<file path="src/rtl/packet_injector.sv">
// ----------------------------------------------------------------------------
// noc_params : shared NoC widths and the flit_t link format.
// packet_injector : node-side packetizer feeding a router LOCAL input port.
//   A request (dest, length) becomes one HEADTAIL flit, or a HEAD flit followed
//   by BODY flits and a closing TAIL flit. Each body/tail flit carries one
//   payload word. Packets are assigned round-robin to the VCs that are
//   currently on, and a packet stays on its VC until the TAIL.
//
// Ports
//   clk, rst         clock, asynchronous active-high reset
//   pkt_valid_i/pkt_ready_o          packet request handshake
//   x_dest_i, y_dest_i, pkt_len_i    request fields, sampled at accept
//   payload_valid_i/payload_ready_o  body/tail payload word handshake
//   payload_i                        payload word
//   on_off_i                         per-VC on/off from downstream (1 = may send)
//   data_o, valid_flit_o             registered flit output
//   flits_sent_o, stall_cycles_o     statistics, only with INJECTOR_STATS_EN
//
// Build option: define INJECTOR_STATS_EN to add the two wrapping statistics
// counters. Without it the ports and counters do not exist.
// ----------------------------------------------------------------------------
package noc_params;
  localparam int VC_NUM            = 2;
  localparam int VC_SIZE           = (VC_NUM > 1) ? $clog2(VC_NUM) : 1;
  localparam int DEST_ADDR_SIZE_X  = 4;
  localparam int DEST_ADDR_SIZE_Y  = 4;
  localparam int FLIT_DATA_SIZE    = 16;
  localparam int HEAD_PAYLOAD_SIZE = FLIT_DATA_SIZE - DEST_ADDR_SIZE_X - DEST_ADDR_SIZE_Y;

  typedef enum logic [1:0] {HEAD, BODY, TAIL, HEADTAIL} flit_label_t;

  typedef struct packed {
    logic [DEST_ADDR_SIZE_X-1:0]  x_dest;
    logic [DEST_ADDR_SIZE_Y-1:0]  y_dest;
    logic [HEAD_PAYLOAD_SIZE-1:0] head_pl;
  } head_data_t;

  typedef union packed {
    head_data_t                head_data;
    logic [FLIT_DATA_SIZE-1:0] bt_pl;
  } flit_data_t;

  typedef struct packed {
    flit_label_t        flit_label;
    logic [VC_SIZE-1:0] vc_id;
    flit_data_t         data;
  } flit_t;
endpackage

module packet_injector
  import noc_params::*;
#(
  parameter int MAX_PKT_LEN = 8
) (
  input  logic                               clk,
  input  logic                               rst,
  input  logic                               pkt_valid_i,
  output logic                               pkt_ready_o,
  input  logic [DEST_ADDR_SIZE_X-1:0]        x_dest_i,
  input  logic [DEST_ADDR_SIZE_Y-1:0]        y_dest_i,
  input  logic [$clog2(MAX_PKT_LEN+1)-1:0]   pkt_len_i,
  input  logic                               payload_valid_i,
  input  logic [FLIT_DATA_SIZE-1:0]          payload_i,
  output logic                               payload_ready_o,
  input  logic [VC_NUM-1:0]                  on_off_i,
  output flit_t                              data_o,
`ifdef INJECTOR_STATS_EN
  output logic [31:0]                        flits_sent_o,
  output logic [31:0]                        stall_cycles_o,
`endif
  output logic                               valid_flit_o
);

  localparam int LEN_W = $clog2(MAX_PKT_LEN+1);

  typedef enum logic {ST_IDLE, ST_BODY} state_t;

  state_t             state_q, state_d;
  logic [VC_SIZE-1:0] rr_ptr_q, rr_ptr_d;
  logic [VC_SIZE-1:0] cur_vc_q, cur_vc_d;
  logic [LEN_W-1:0]   remaining_q, remaining_d;
  logic [LEN_W-1:0]   len_clip;
  logic [VC_SIZE-1:0] vc_choice;
  logic [VC_SIZE-1:0] probe_vc;
  logic               vc_found;
  logic               issue_d;
  flit_t              flit_d;

  // First VC with on_off set, scanning upward from rr_ptr and wrapping.
  always_comb begin
    vc_choice = rr_ptr_q;
    probe_vc  = rr_ptr_q;
    vc_found  = 1'b0;
    for (int i = 0; i < VC_NUM; i++) begin
      probe_vc = (int'(rr_ptr_q) + i >= VC_NUM) ? VC_SIZE'(int'(rr_ptr_q) + i - VC_NUM)
                                                : VC_SIZE'(int'(rr_ptr_q) + i);
      if (!vc_found && on_off_i[probe_vc]) begin
        vc_found  = 1'b1;
        vc_choice = probe_vc;
      end
    end
  end

  always_comb begin
    len_clip = pkt_len_i;
    if (pkt_len_i == '0)
      len_clip = LEN_W'(1);
    else if (pkt_len_i > LEN_W'(MAX_PKT_LEN))
      len_clip = LEN_W'(MAX_PKT_LEN);
  end

  always_ff @(posedge clk or posedge rst) begin
    if (rst) state_q <= ST_IDLE;
    else     state_q <= state_d;
  end

  // Ready outputs are held low while rst is asserted so nothing handshakes
  // against a design that is being cleared.
  always_comb begin
    state_d         = state_q;
    rr_ptr_d        = rr_ptr_q;
    cur_vc_d        = cur_vc_q;
    remaining_d     = remaining_q;
    pkt_ready_o     = 1'b0;
    payload_ready_o = 1'b0;
    issue_d         = 1'b0;
    flit_d          = '0;
    case (state_q)
      ST_IDLE: begin
        pkt_ready_o = (|on_off_i) & ~rst;
        if (pkt_valid_i && pkt_ready_o) begin
          cur_vc_d                     = vc_choice;
          rr_ptr_d                     = (int'(vc_choice) == VC_NUM-1) ? '0 : vc_choice + VC_SIZE'(1);
          issue_d                      = 1'b1;
          flit_d.vc_id                 = vc_choice;
          flit_d.data.head_data.x_dest = x_dest_i;
          flit_d.data.head_data.y_dest = y_dest_i;
          if (len_clip == LEN_W'(1)) begin
            flit_d.flit_label = HEADTAIL;
          end else begin
            flit_d.flit_label = HEAD;
            remaining_d       = len_clip - LEN_W'(1);
            state_d           = ST_BODY;
          end
        end
      end
      ST_BODY: begin
        payload_ready_o = on_off_i[cur_vc_q] & ~rst;
        if (payload_valid_i && payload_ready_o) begin
          issue_d          = 1'b1;
          flit_d.vc_id     = cur_vc_q;
          flit_d.data.bt_pl = payload_i;
          remaining_d      = remaining_q - LEN_W'(1);
          if (remaining_q == LEN_W'(1)) begin
            flit_d.flit_label = TAIL;
            state_d           = ST_IDLE;
          end else begin
            flit_d.flit_label = BODY;
          end
        end
      end
      default: state_d = ST_IDLE;
    endcase
  end

  always_ff @(posedge clk or posedge rst) begin
    if (rst) begin
      rr_ptr_q     <= '0;
      cur_vc_q     <= '0;
      remaining_q  <= '0;
      valid_flit_o <= 1'b0;
      data_o       <= '0;
    end else begin
      rr_ptr_q     <= rr_ptr_d;
      cur_vc_q     <= cur_vc_d;
      remaining_q  <= remaining_d;
      valid_flit_o <= issue_d;
      if (issue_d) data_o <= flit_d;
    end
  end

`ifdef INJECTOR_STATS_EN
  always_ff @(posedge clk or posedge rst) begin
    if (rst) begin
      flits_sent_o   <= '0;
      stall_cycles_o <= '0;
    end else begin
      if (valid_flit_o)
        flits_sent_o <= flits_sent_o + 32'd1;
      if (state_q == ST_BODY && payload_valid_i && !on_off_i[cur_vc_q])
        stall_cycles_o <= stall_cycles_o + 32'd1;
    end
  end
`endif

endmodule

</file>
<file path="config.mk">
export PLATFORM = asap7
export DESIGN_NAME = packet_injector
export DESIGN_NICKNAME = d
export VERILOG_FILES = /design/src/rtl/packet_injector.sv
export SDC_FILE = /design/constraint.sdc
export NUM_CORES = 1
export LEC_CHECK = 0
export ABC_CLOCK_PERIOD_IN_PS = 260
export BUFFER_PORTS_ARGS = -buffer_cell BUFx4_ASAP7_75t_R
export CAP_MARGIN = 0
export CORE_ASPECT_RATIO = 1.4
export CORE_MARGIN = 1
export CORE_UTILIZATION = 44
export CORNER = TC
export CTS_CLUSTER_SIZE = 40
export DETAILED_ROUTE_END_ITERATION = 10
export PLACE_DENSITY = 0.72
export SLEW_MARGIN = 15
export SYNTH_ARGS = -nofsm -noshare
export SYNTH_HDL_FRONTEND = slang
export SYNTH_SLANG_ARGS = --single-unit
</file>
<file path="constraint.sdc">
# times in ps, capacitances in fF
create_clock -name clk -period 260 [get_ports clk]
set_input_delay 0 -clock clk [delete_from_list [all_inputs] [get_ports clk]]
set_output_delay 0 -clock clk [all_outputs]
set_load 3 [all_outputs]
</file>
==> results of run 1 <==
## power by group through the flow
stage / clock, mW / combinational (mW) / sequential [mW]
2_1_floorplan: 0 / 0.225 / 0.227
3_3_place_gp: 0 / 0.319 / 0.230
3_5_place_dp: 0 / 0.322 / 0.231
4_1_cts: 0.0511 / 0.336 / 0.226
5_1_grt: 0.0539 / 0.351 / 0.229
6_report: 0.0499 / 0.336 / 0.226
## registers in the layout, indices dropped and copies added (netlist names)
name	cells
data_o	19
remaining_q	4
cur_vc_q	1
rr_ptr_q	1
state_q	1
valid_flit_o	1
## synth_stat cells, drive strengths merged
library cell and number:
AO22 8, NOR2 3, OAI21 1, AO32 9, OA21 2, TIEHI 1, DFFASRHQN 27, AO221 3
AOI22 1, AND4 4, OA211 1, AOI21 2, OR3 7, INV 33, MAJ 1, AND2 2
BUF 8, AO21 11, OAI22 1, AND3 4, OR4 1, NAND2 6, OR2 3
## layer usage
layer / global-route usage, % / wire length, um / up-vias
M7: 0 / 0 / -
M6: 0 / 0 / 0
M5: 4.15 / 41 / 0
M4: 2.17 / 43 / 42
M3: 18.6 / 260 / 109
M2: 13.2 / 135 / 904
M1: - / - / 679
## worst max-delay path, delay by kind of cell, from the launching register on
| kind | cells | cell delay, ps |
|---|---|---|
| AOI/OAI and AO/OA | 3 | 83 |
| buffers and inverters | 2 | 46 |
| DFF | 1 | 75 |
| and+or+nand+nor | 2 | 42 |
## repair_timing
action	4_1_cts	5_1_grt
setup buffers	0	1
setup endpoints to repair	0	5
endpoints found under the hold margin	45	0
hold buffers	35	0
## stage by stage
step / utilization, % / instances
4_1_cts: 69.5 / 314
2_1_floorplan: - / 165
5_1_grt: 69.7 / 315
6_report: 69.7 / 315
3_3_place_gp: 63.2 / 275
3_5_place_dp: 63.2 / 275
## kinds of logic (layout without fill, tap and decap cells)
kind of cell	count (synthesis)	in the layout	share of synthesized area [%]
buf+inv	41	133	12.1
compound gates	39	39	22.7
simple gates	30	30	14.2
flops	27	27	50.2
fa+ha+maj	1	1	0.644
other cells	1	27	0.215
## path summary, 6_finish.rpt
path	to	slack, ps	depth (start not counted)
worst max-delay path	data_o[9]$_DFFE_PP0P_	8	7
worst max register to register	data_o[9]$_DFFE_PP0P_	8	7
worst min-delay path	rr_ptr_q$_DFFE_PP0P_	4	4
max in group asynchronous	remaining_q[2]$_DFFE_PP0P_	223	5
worst min register to register	rr_ptr_q$_DFFE_PP0P_	56	1
min in group asynchronous	data_o[3]$_DFFE_PP0P_	12	5
## cell type report
cell class	instances	area, um^2
tie cells	27	1.18
clock buffers	4	0.292
fillers	267	13.6
repair buffers	96	8.75
inverters	33	1.46
multi-input cells	70	7.64
well taps	58	1.69
flip-flops and latches	27	10.2
==> flow_metrics.py, run 1 <==
metrics = {
    "run_status": {
        "status": "finished, final reports clean",
    },
    "timing": {
        "setup_tns_ps": 0,
        "finalHoldViolCount": 0,
        "grt_setup_unrepaired": "false",
        "setup_viol": 0,
        "period_needed_ps": 252,
        "setup_ws_ps": 8.00,
        "worst_hold_slack_ps": 3.79,
        "relSlewSlack_pct": 85.9,
        "drv_slew": 0,
        "worst_slew_pin_slew_ps": 45.1,
        "fin_skew_ps": 4.79,
        "min_period_over_period_pct": 96.9,
        "clock.fmax_mhz": 3970,
    },
    "placed_design": {
        "dp_hpwl_um": 368,
        "place_ws_ps": 19.5,
        "io_buffers": 55,
        "gp_congestion": 0.492,
        "dpl_cell_area_um2": 28.3,
    },
    "min_path": {
        "worstHoldStart": "on_off_i[0]",
        "hp-class": "input port to flip-flop",
    },
    "pwr": {
        "max-vdd-ir-drop_uv": 9990,
        "pwr-share-seq_pct": 36.9,
        "pwr-share-clk_pct": 8.2,
        "power_switching_mw": 0.221,
        "internal_power_mw": 0.391,
        "power_density_nw_per_um2": 19600,
        "power.leakage_nw": 23.5,
        "p_total_mw": 0.612,
        "combPwrFrac_pct": 54.9,
        "switching_share_pct": 36.1,
    },
    "setup_path": {
        "cp-start-kind": "flip-flop",
        "crit_type": "flip-flop to flip-flop",
        "endpoint_kind": "flip-flop",
        "cp-startpoint": "cur_vc_q$_DFFE_PP0P_",
        "worstPathCellList": "NAND2x1 > OA21x2 > NOR2x1 > BUFx6f > AO32x1 > BUFx2 > AO21x1",
        "slowest_stage": "DFFASRHQNx1",
        "required_ps": 308,
        "r2r_start": "cur_vc_q$_DFFE_PP0P_",
        "crit_fanout": 12,
        "slowest_delay_ps": 75,
        "worst_ep_arrival_time_ps": 300,
    },
    "detailed_routing": {
        "drc_errors": 0,
        "antenna_left": 0,
        "drtIter0Drc": 40,
        "viasPerCell": 5.50,
        "dr.pass1.iters": 3,
        "drt_wl_total_um": 480,
        "wire_per_inst_um": 1.52,
        "dr_total_vias": 1734,
    },
    "clock_tree": {
        "clock_latency_ps": 50,
        "cts_buffer_depth": 2,
        "numCtsBuffers": 3,
        "tritoncts": "done",
        "cts_sinks": 27,
        "cts_resized": 0,
        "h-tree-depth": 1,
        "ctsRootBufferMaster": "BUFx2",
        "clkTransAtPathRegs_ps": 42,
    },
    "global_routing": {
        "grt_first_pass_wirelength_um": 779,
        "grt_max_degree": 21,
        "grt.total_usage_pct": 7.89,
        "first_global_vias": 1873,
        "overflow": 0,
    },
    "die": {
        "dieArea_um2": 77.9,
        "core_um2": 44.8,
        "rows": 29,
        "die_h_um": 10.1,
        "boundaryPins": 56,
        "start_util_pct": 45.5,
        "die_x_um": 7.75,
    },
    "final_layout": {
        "layout_commonest_cell": "BUFx4",
        "area_delta_synth_final_pct": 53.3,
        "drive_above_1_share_pct": 48.6,
        "num_antenna_cells": 0,
        "final_area_um2": 31.2,
        "final_nets": 292,
        "final_cell_mix": "55 x BUFx4, 39 x BUFx2, 32 x INVx1",
    },
    "yosys": {
        "yosys_warnings": 1,
        "syn_area_per_cell_um2": 0.147,
        "synthesis.area_um2": 20.4,
        "synth.distinct_cells": 31,
        "seq_area_frac_synth_pct": 50.2,
        "synth_top_cell_by_area": "DFFASRHQNx1",
        "synth_top_area_share_pct": 50.2,
        "ys_ff_latch": 27,
        "ys_top_cells_by_area": "DFFASRHQNx1 50%, INVx1 6.9%, AO22x2 5.7%, AO32x1 5.2%, AO21x1 4.7%",
        "synthCells": 139,
    },
    "flow_run": {
        "timing.max_cap.violations": 0,
    },
}
(Power assumes the default switching activity.)
==> inputs of run 2 (changes only) <==
--- a/config.mk
+++ b/config.mk
@@ -12,6 +12,7 @@
 export CORE_MARGIN = 1
 export CORE_UTILIZATION = 44
 export CORNER = TC
+export CTS_BUF_LIST = BUFx16f_ASAP7_75t_R
 export CTS_CLUSTER_SIZE = 40
 export DETAILED_ROUTE_END_ITERATION = 10
 export PLACE_DENSITY = 0.72
==> run 2 against run 1 <==
Against the previous run: worst setup slack gained 11 ps; clock-buffer cell count is 1 lower; sequential share of layout area rose by 1.5 points; cell count shrank 8.9%; clock power is 140% higher; hold slack worse by 3.1 ps; critical path type unchanged; via count fell by 6.0%; first-iteration DRC count down 43%; maximum frequency up 4.7%; largest power group unchanged; clock skew fell by 3.0 ps; utilization decreased by 3.0 points; global-route usage decreased by 0.39 points.
==> flow_metrics.py, run 2 (same netlist as run 1, synthesis figures left out) <==
metrics = {
    "run_status": {
        "status": "finished, final reports clean",
    },
    "setup_path": {
        "cp-start-kind": "flip-flop",
        "crit_fanout": 20,
        "ff2ff_path_depth": 5,
        "worst_ep_arrival_time_ps": 260,
        "setup.worst_path.end": "data_o[18]$_DFFE_PP0P_",
        "timing.rr.end": "data_o[18]$_DFFE_PP0P_",
        "crit_type": "flip-flop to flip-flop",
        "cp-startpoint": "cur_vc_q$_DFFE_PP0P_",
        "r2r_start": "cur_vc_q$_DFFE_PP0P_",
        "rrSetupSlack_ps": 19,
        "required_ps": 280,
        "endpoint_kind": "flip-flop",
    },
    "timing": {
        "period_needed_ps": 241,
        "relSlewSlack_pct": 86.0,
        "grt_setup_unrepaired": "false",
        "worst_slew_pin_slew_ps": 45.0,
        "worst_hold_slack_ps": 0.724,
        "setup_ws_ps": 19.4,
        "min_period_over_period_pct": 92.6,
        "clock.fmax_mhz": 4160,
        "setup_tns_ps": 0,
        "drv_slew": 0,
        "setup_viol": 0,
        "finalHoldViolCount": 0,
        "fin_skew_ps": 1.83,
    },
    "pwr": {
        "max-vdd-ir-drop_uv": 10900,
        "power_density_nw_per_um2": 22500,
        "p_total_mw": 0.674,
        "power.leakage_nw": 22.4,
    },
    "clock_tree": {
        "cts_sinks": 27,
        "cts_buffer_depth": 2,
        "cts_resized": 0,
        "clock_latency_ps": 37,
        "h-tree-depth": 1,
        "tritoncts": "done",
        "clkTransAtPathRegs_ps": 11,
        "numCtsBuffers": 3,
        "ctsRootBufferMaster": "BUFx16f",
    },
    "die": {
        "die_x_um": 7.75,
        "die_h_um": 10.1,
        "start_util_pct": 45.5,
        "boundaryPins": 56,
        "rows": 29,
        "dieArea_um2": 77.9,
        "core_um2": 44.8,
    },
    "final_layout": {
        "fillers": 260,
        "largestRegisters": "data_o (19), remaining_q (4)",
        "drive_above_1_share_pct": 41.9,
        "multi_input_comb_area_um2": 7.64,
        "layout_commonest_cell": "BUFx4",
        "largest_reg_flops": 19,
        "regArea_um2": 10.2,
        "final_cell_mix": "55 x BUFx4, 33 x INVx1, 27 x DFFASRHQNx1, 27 x TIEHIx1, 11 x AO21x1",
        "max_flop_register": "data_o",
        "num_antenna_cells": 0,
        "area_delta_synth_final_pct": 46.7,
        "final_nets": 264,
        "final_area_um2": 29.9,
    },
    "global_routing": {
        "grt_max_degree": 21,
        "overflow": 0,
        "first_global_vias": 1733,
        "grt.total_usage_pct": 7.51,
        "grt_first_pass_wirelength_um": 739,
    },
    "placed_design": {
        "dp_hpwl_um": 368,
        "gp_congestion": 0.492,
        "dpl_cell_area_um2": 28.3,
        "place_ws_ps": 19.5,
        "io_buffers": 55,
    },
    "detailed_routing": {
        "drt_wl_total_um": 451,
        "wire_per_inst_um": 1.57,
        "wl_m2_um": 133,
        "viasPerCell": 5.68,
        "wl_m4_um": 37,
        "drtIter0Drc": 23,
        "antenna_left": 0,
        "dr.pass1.iters": 3,
        "wl_m3_um": 238,
        "drc_errors": 0,
        "highest_layer": "M5",
        "dr_total_vias": 1630,
    },
    "min_path": {
        "hp-class": "input port to asynchronous set/reset pin",
    },
    "flow_run": {
        "timing.max_cap.violations": 0,
    },
}
[run 2: final cells by class]
| cell class | count | share of cell area, % |
|---|---|---|
| clock buffers | 3 | 3.22 |
| clock inverters | 1 | 0.146 |
| inverters | 33 | 4.88 |
| multi-input cells | 70 | 25.5 |
| flip-flops and latches | 27 | 34.2 |
| well taps | 58 | 5.66 |
| tie cells | 27 | 3.95 |
| repair buffers | 68 | 22.4 |
[run 2: worst min path at each step]
stage                      start                     end  depth (start not counted)
floorplan                    rst    cur_vc_q$_DFFE_PP0P_                          1
global placement    payload_i[0]   data_o[0]$_DFFE_PP0P_                          2
detailed placement  payload_i[4]   data_o[4]$_DFFE_PP0P_                          2
CTS                          rst   data_o[4]$_DFFE_PP0P_                          3
global route                 rst    cur_vc_q$_DFFE_PP0P_                          3
finish                       rst  valid_flit_o$_DFF_PP0_                          3
[run 2: metrics by stage]
stage                     util [%]  instances
after floorplan                  -        165
after global placement        63.2        275
after detailed placement      63.2        275
after CTS                     66.7        287
after global routing          66.7        287
final                         66.7        287
[run 2: routing by layer]
layer | vias to the layer above | GRT usage (%)
M7 | - | 0
M3 | 104 | 17.1
M6 | 0 | 0
M1 | 623 | -
M2 | 862 | 12.9
M4 | 41 | 2.39
M5 | 0 | 4.09
[run 2: repair_timing]
action / CTS / global route
hold endpoints to repair: 8 / 0
endpoints found under the setup margin: 0 / 0
setup buffers: 0 / 0
hold buffers: 8 / 0
[run 2: power by group]
group	internal [mW]	leakage, nW	switching [mW]
Combinational	0.168	16.3	0.155
Clock	0.0808	1.56	0.0410
Sequential	0.201	4.54	0.0271
[run 2: critical path, cell delays in order (launching register included)]
cell and delay, ps:
DFFASRHQNx1 66, NAND2x1 20, OA21x2 29, OR2x2 33, AND2x4 36, AO221x2 37
==> inputs of run 3 (changes only) <==
--- a/config.mk
+++ b/config.mk
@@ -10,12 +10,12 @@
 export CAP_MARGIN = 0
 export CORE_ASPECT_RATIO = 1.4
 export CORE_MARGIN = 1
-export CORE_UTILIZATION = 44
+export CORE_UTILIZATION = 51
 export CORNER = TC
 export CTS_BUF_LIST = BUFx16f_ASAP7_75t_R
 export CTS_CLUSTER_SIZE = 40
 export DETAILED_ROUTE_END_ITERATION = 10
-export PLACE_DENSITY = 0.72
+export PLACE_DENSITY = 0.81
 export SLEW_MARGIN = 15
 export SYNTH_ARGS = -nofsm -noshare
 export SYNTH_HDL_FRONTEND = slang
==> run 3 against run 2 <==
Against the previous run: cell area barely moved; first-iteration DRC count increased by 30%; combinational power about the same; largest cell class unchanged.
==> flow_metrics.py, run 3 (same netlist as run 1, synthesis figures left out) <==
metrics = {
    "run_status": {
        "status": "finished, final reports clean",
    },
    "clock_tree": {
        "post-cts-setup-buffer-count": 0,
        "holdBufCountCts": 10,
        "ctsRootBufferMaster": "BUFx16f",
        "clkTransAtPathRegs_ps": 12,
        "cts_buffer_depth": 2,
        "tritoncts": "done",
        "cts_sinks": 27,
        "h-tree-depth": 1,
        "numCtsBuffers": 3,
        "cts_resized": 0,
        "clock_latency_ps": 37,
    },
    "final_layout": {
        "max_flop_register": "data_o",
        "largestRegisters": "data_o (19), remaining_q (4)",
        "final_nets": 266,
        "final_core_util_pct": 77.4,
        "num_antenna_cells": 0,
        "final_cell_mix": "55 x BUFx4, 33 x INVx1, 27 x DFFASRHQNx1, 27 x TIEHIx1, 11 x AO21x1",
        "fillers": 189,
        "area_delta_synth_final_pct": 46.6,
        "drive_above_1_share_pct": 42.4,
        "layout_commonest_cell": "BUFx4",
        "largest_reg_flops": 19,
    },
    "setup_path": {
        "endpoint_kind": "flip-flop",
        "cp-start-kind": "flip-flop",
        "crit_fanout": 16,
        "worstPathCellList": "NAND2x1 > OA21x2 > NOR2x1 > BUFx3 > AO221x2",
        "crit_type": "flip-flop to flip-flop",
        "r2r_start": "cur_vc_q$_DFFE_PP0P_",
        "timing.rr.end": "data_o[16]$_DFFE_PP0P_",
        "required_ps": 292,
        "slowest_delay_ps": 67,
        "cp-startpoint": "cur_vc_q$_DFFE_PP0P_",
        "ff2ff_path_depth": 5,
        "critPathBufInv": 1,
        "worst_ep_arrival_time_ps": 280,
        "slowest_stage": "DFFASRHQNx1",
        "rrSetupSlack_ps": 12,
        "cp_top_family": "flip-flops",
    },
    "die": {
        "die_h_um": 9.48,
        "rows": 27,
        "die_x_um": 7.34,
        "core_um2": 38.6,
        "start_util_pct": 52.8,
        "dieArea_um2": 69.6,
        "boundaryPins": 56,
    },
    "detailed_routing": {
        "wl_m4_um": 46,
        "drtIter0Drc": 30,
        "drt_wl_total_um": 446,
        "dr_total_vias": 1659,
        "drc_errors": 0,
        "wire_per_inst_um": 1.56,
        "wl_m2_um": 132,
        "viasPerCell": 5.82,
        "dr.pass1.iters": 3,
        "wl_m3_um": 229,
        "antenna_left": 0,
    },
    "min_path": {
        "holdPathStages": 3,
        "min_to": "data_o[10]$_DFFE_PP0P_",
        "hp-class": "input port to flip-flop",
        "worstHoldStart": "payload_i[10]",
    },
    "timing": {
        "grt_setup_unrepaired": "false",
        "finalHoldViolCount": 0,
        "drv_slew": 0,
        "worst_slew_pin_slew_ps": 102,
        "fin_skew_ps": 2.11,
        "setup_viol": 0,
        "min_period_over_period_pct": 95.5,
        "clock.fmax_mhz": 4030,
        "period_needed_ps": 248,
        "setup_tns_ps": 0,
        "relSlewSlack_pct": 68.1,
    },
    "placed_design": {
        "io_buffers": 55,
        "gp_congestion": 0.494,
        "dp_hpwl_um": 360,
    },
    "pwr": {
        "combPwrFrac_pct": 48.1,
        "switching_share_pct": 33.3,
        "p_total_mw": 0.675,
        "max-vdd-ir-drop_uv": 10500,
        "power_density_nw_per_um2": 22600,
        "power_switching_mw": 0.225,
        "pwr-share-seq_pct": 33.8,
        "power.leakage_nw": 22.3,
        "internal_power_mw": 0.450,
        "pwr-share-clk_pct": 18.1,
    },
    "global_routing": {
        "first_global_vias": 1644,
        "overflow": 0,
        "grt.total_usage_pct": 8.08,
        "grt_first_pass_wirelength_um": 702,
        "grt_max_degree": 21,
    },
    "flow_run": {
        "timing.max_cap.violations": 0,
    },
}
## run 3: worst max-delay path by stage
stage / slack (ps) / depth (start not counted) / end
2_1_floorplan: 22 / 7 / data_o[17]$_DFFE_PP0P_
3_3_place_gp: 22 / 5 / data_o[16]$_DFFE_PP0P_
3_5_place_dp: 15 / 5 / data_o[16]$_DFFE_PP0P_
4_1_cts: 14 / 5 / data_o[16]$_DFFE_PP0P_
5_1_grt: 6 / 5 / data_o[16]$_DFFE_PP0P_
6_report: 12 / 5 / data_o[16]$_DFFE_PP0P_
## run 3: metrics by stage
step	setup slack, ps	area (um^2)	hold slack, ps	cells
floorplan	21.9	21.5	7.49	165
global placement	21.9	28.1	19.8	271
detailed placement	14.8	28.1	19.9	271
CTS	14.1	29.9	8.82	285
global route	6.44	29.9	8.91	285
finish	11.8	29.9	9.36	285
## run 3: area by class of cell
class / count / area (um^2) / area share [%]
flip-flops and latches: 27 / 10.2 / 34.3
clock buffers: 3 / 0.962 / 3.22
tie cells: 27 / 1.18 / 3.95
repair buffers: 70 / 6.78 / 22.7
well taps: 54 / 1.57 / 5.27
clock inverters: 1 / 0.0437 / 0.146
multi-input cells: 70 / 7.64 / 25.6
inverters: 33 / 1.46 / 4.88
## run 3: power by group through the flow
stage | registers, mW | clock network, mW | logic (mW)
floorplan | 0.227 | 0 | 0.225
global placement | 0.229 | 0 | 0.316
detailed placement | 0.230 | 0 | 0.322
CTS | 0.228 | 0.123 | 0.326
global route | 0.230 | 0.126 | 0.338
finish | 0.228 | 0.122 | 0.325
## run 3: per-layer routing
| layer | track usage [%] | part of all wire [%] |
|---|---|---|
| M7 | 0 | 0 |
| M6 | 0 | 0 |
| M5 | 4.35 | 8.5 |
| M4 | 2.62 | 10 |
| M3 | 17.0 | 51 |
| M2 | 15.3 | 30 |
## run 3: worst register-to-register path, stage by stage, from the launching register on
cell and delay, ps:
DFFASRHQNx1 67, NAND2x1 21, OA21x2 29, NOR2x1 46, BUFx3 42, AO221x2 37
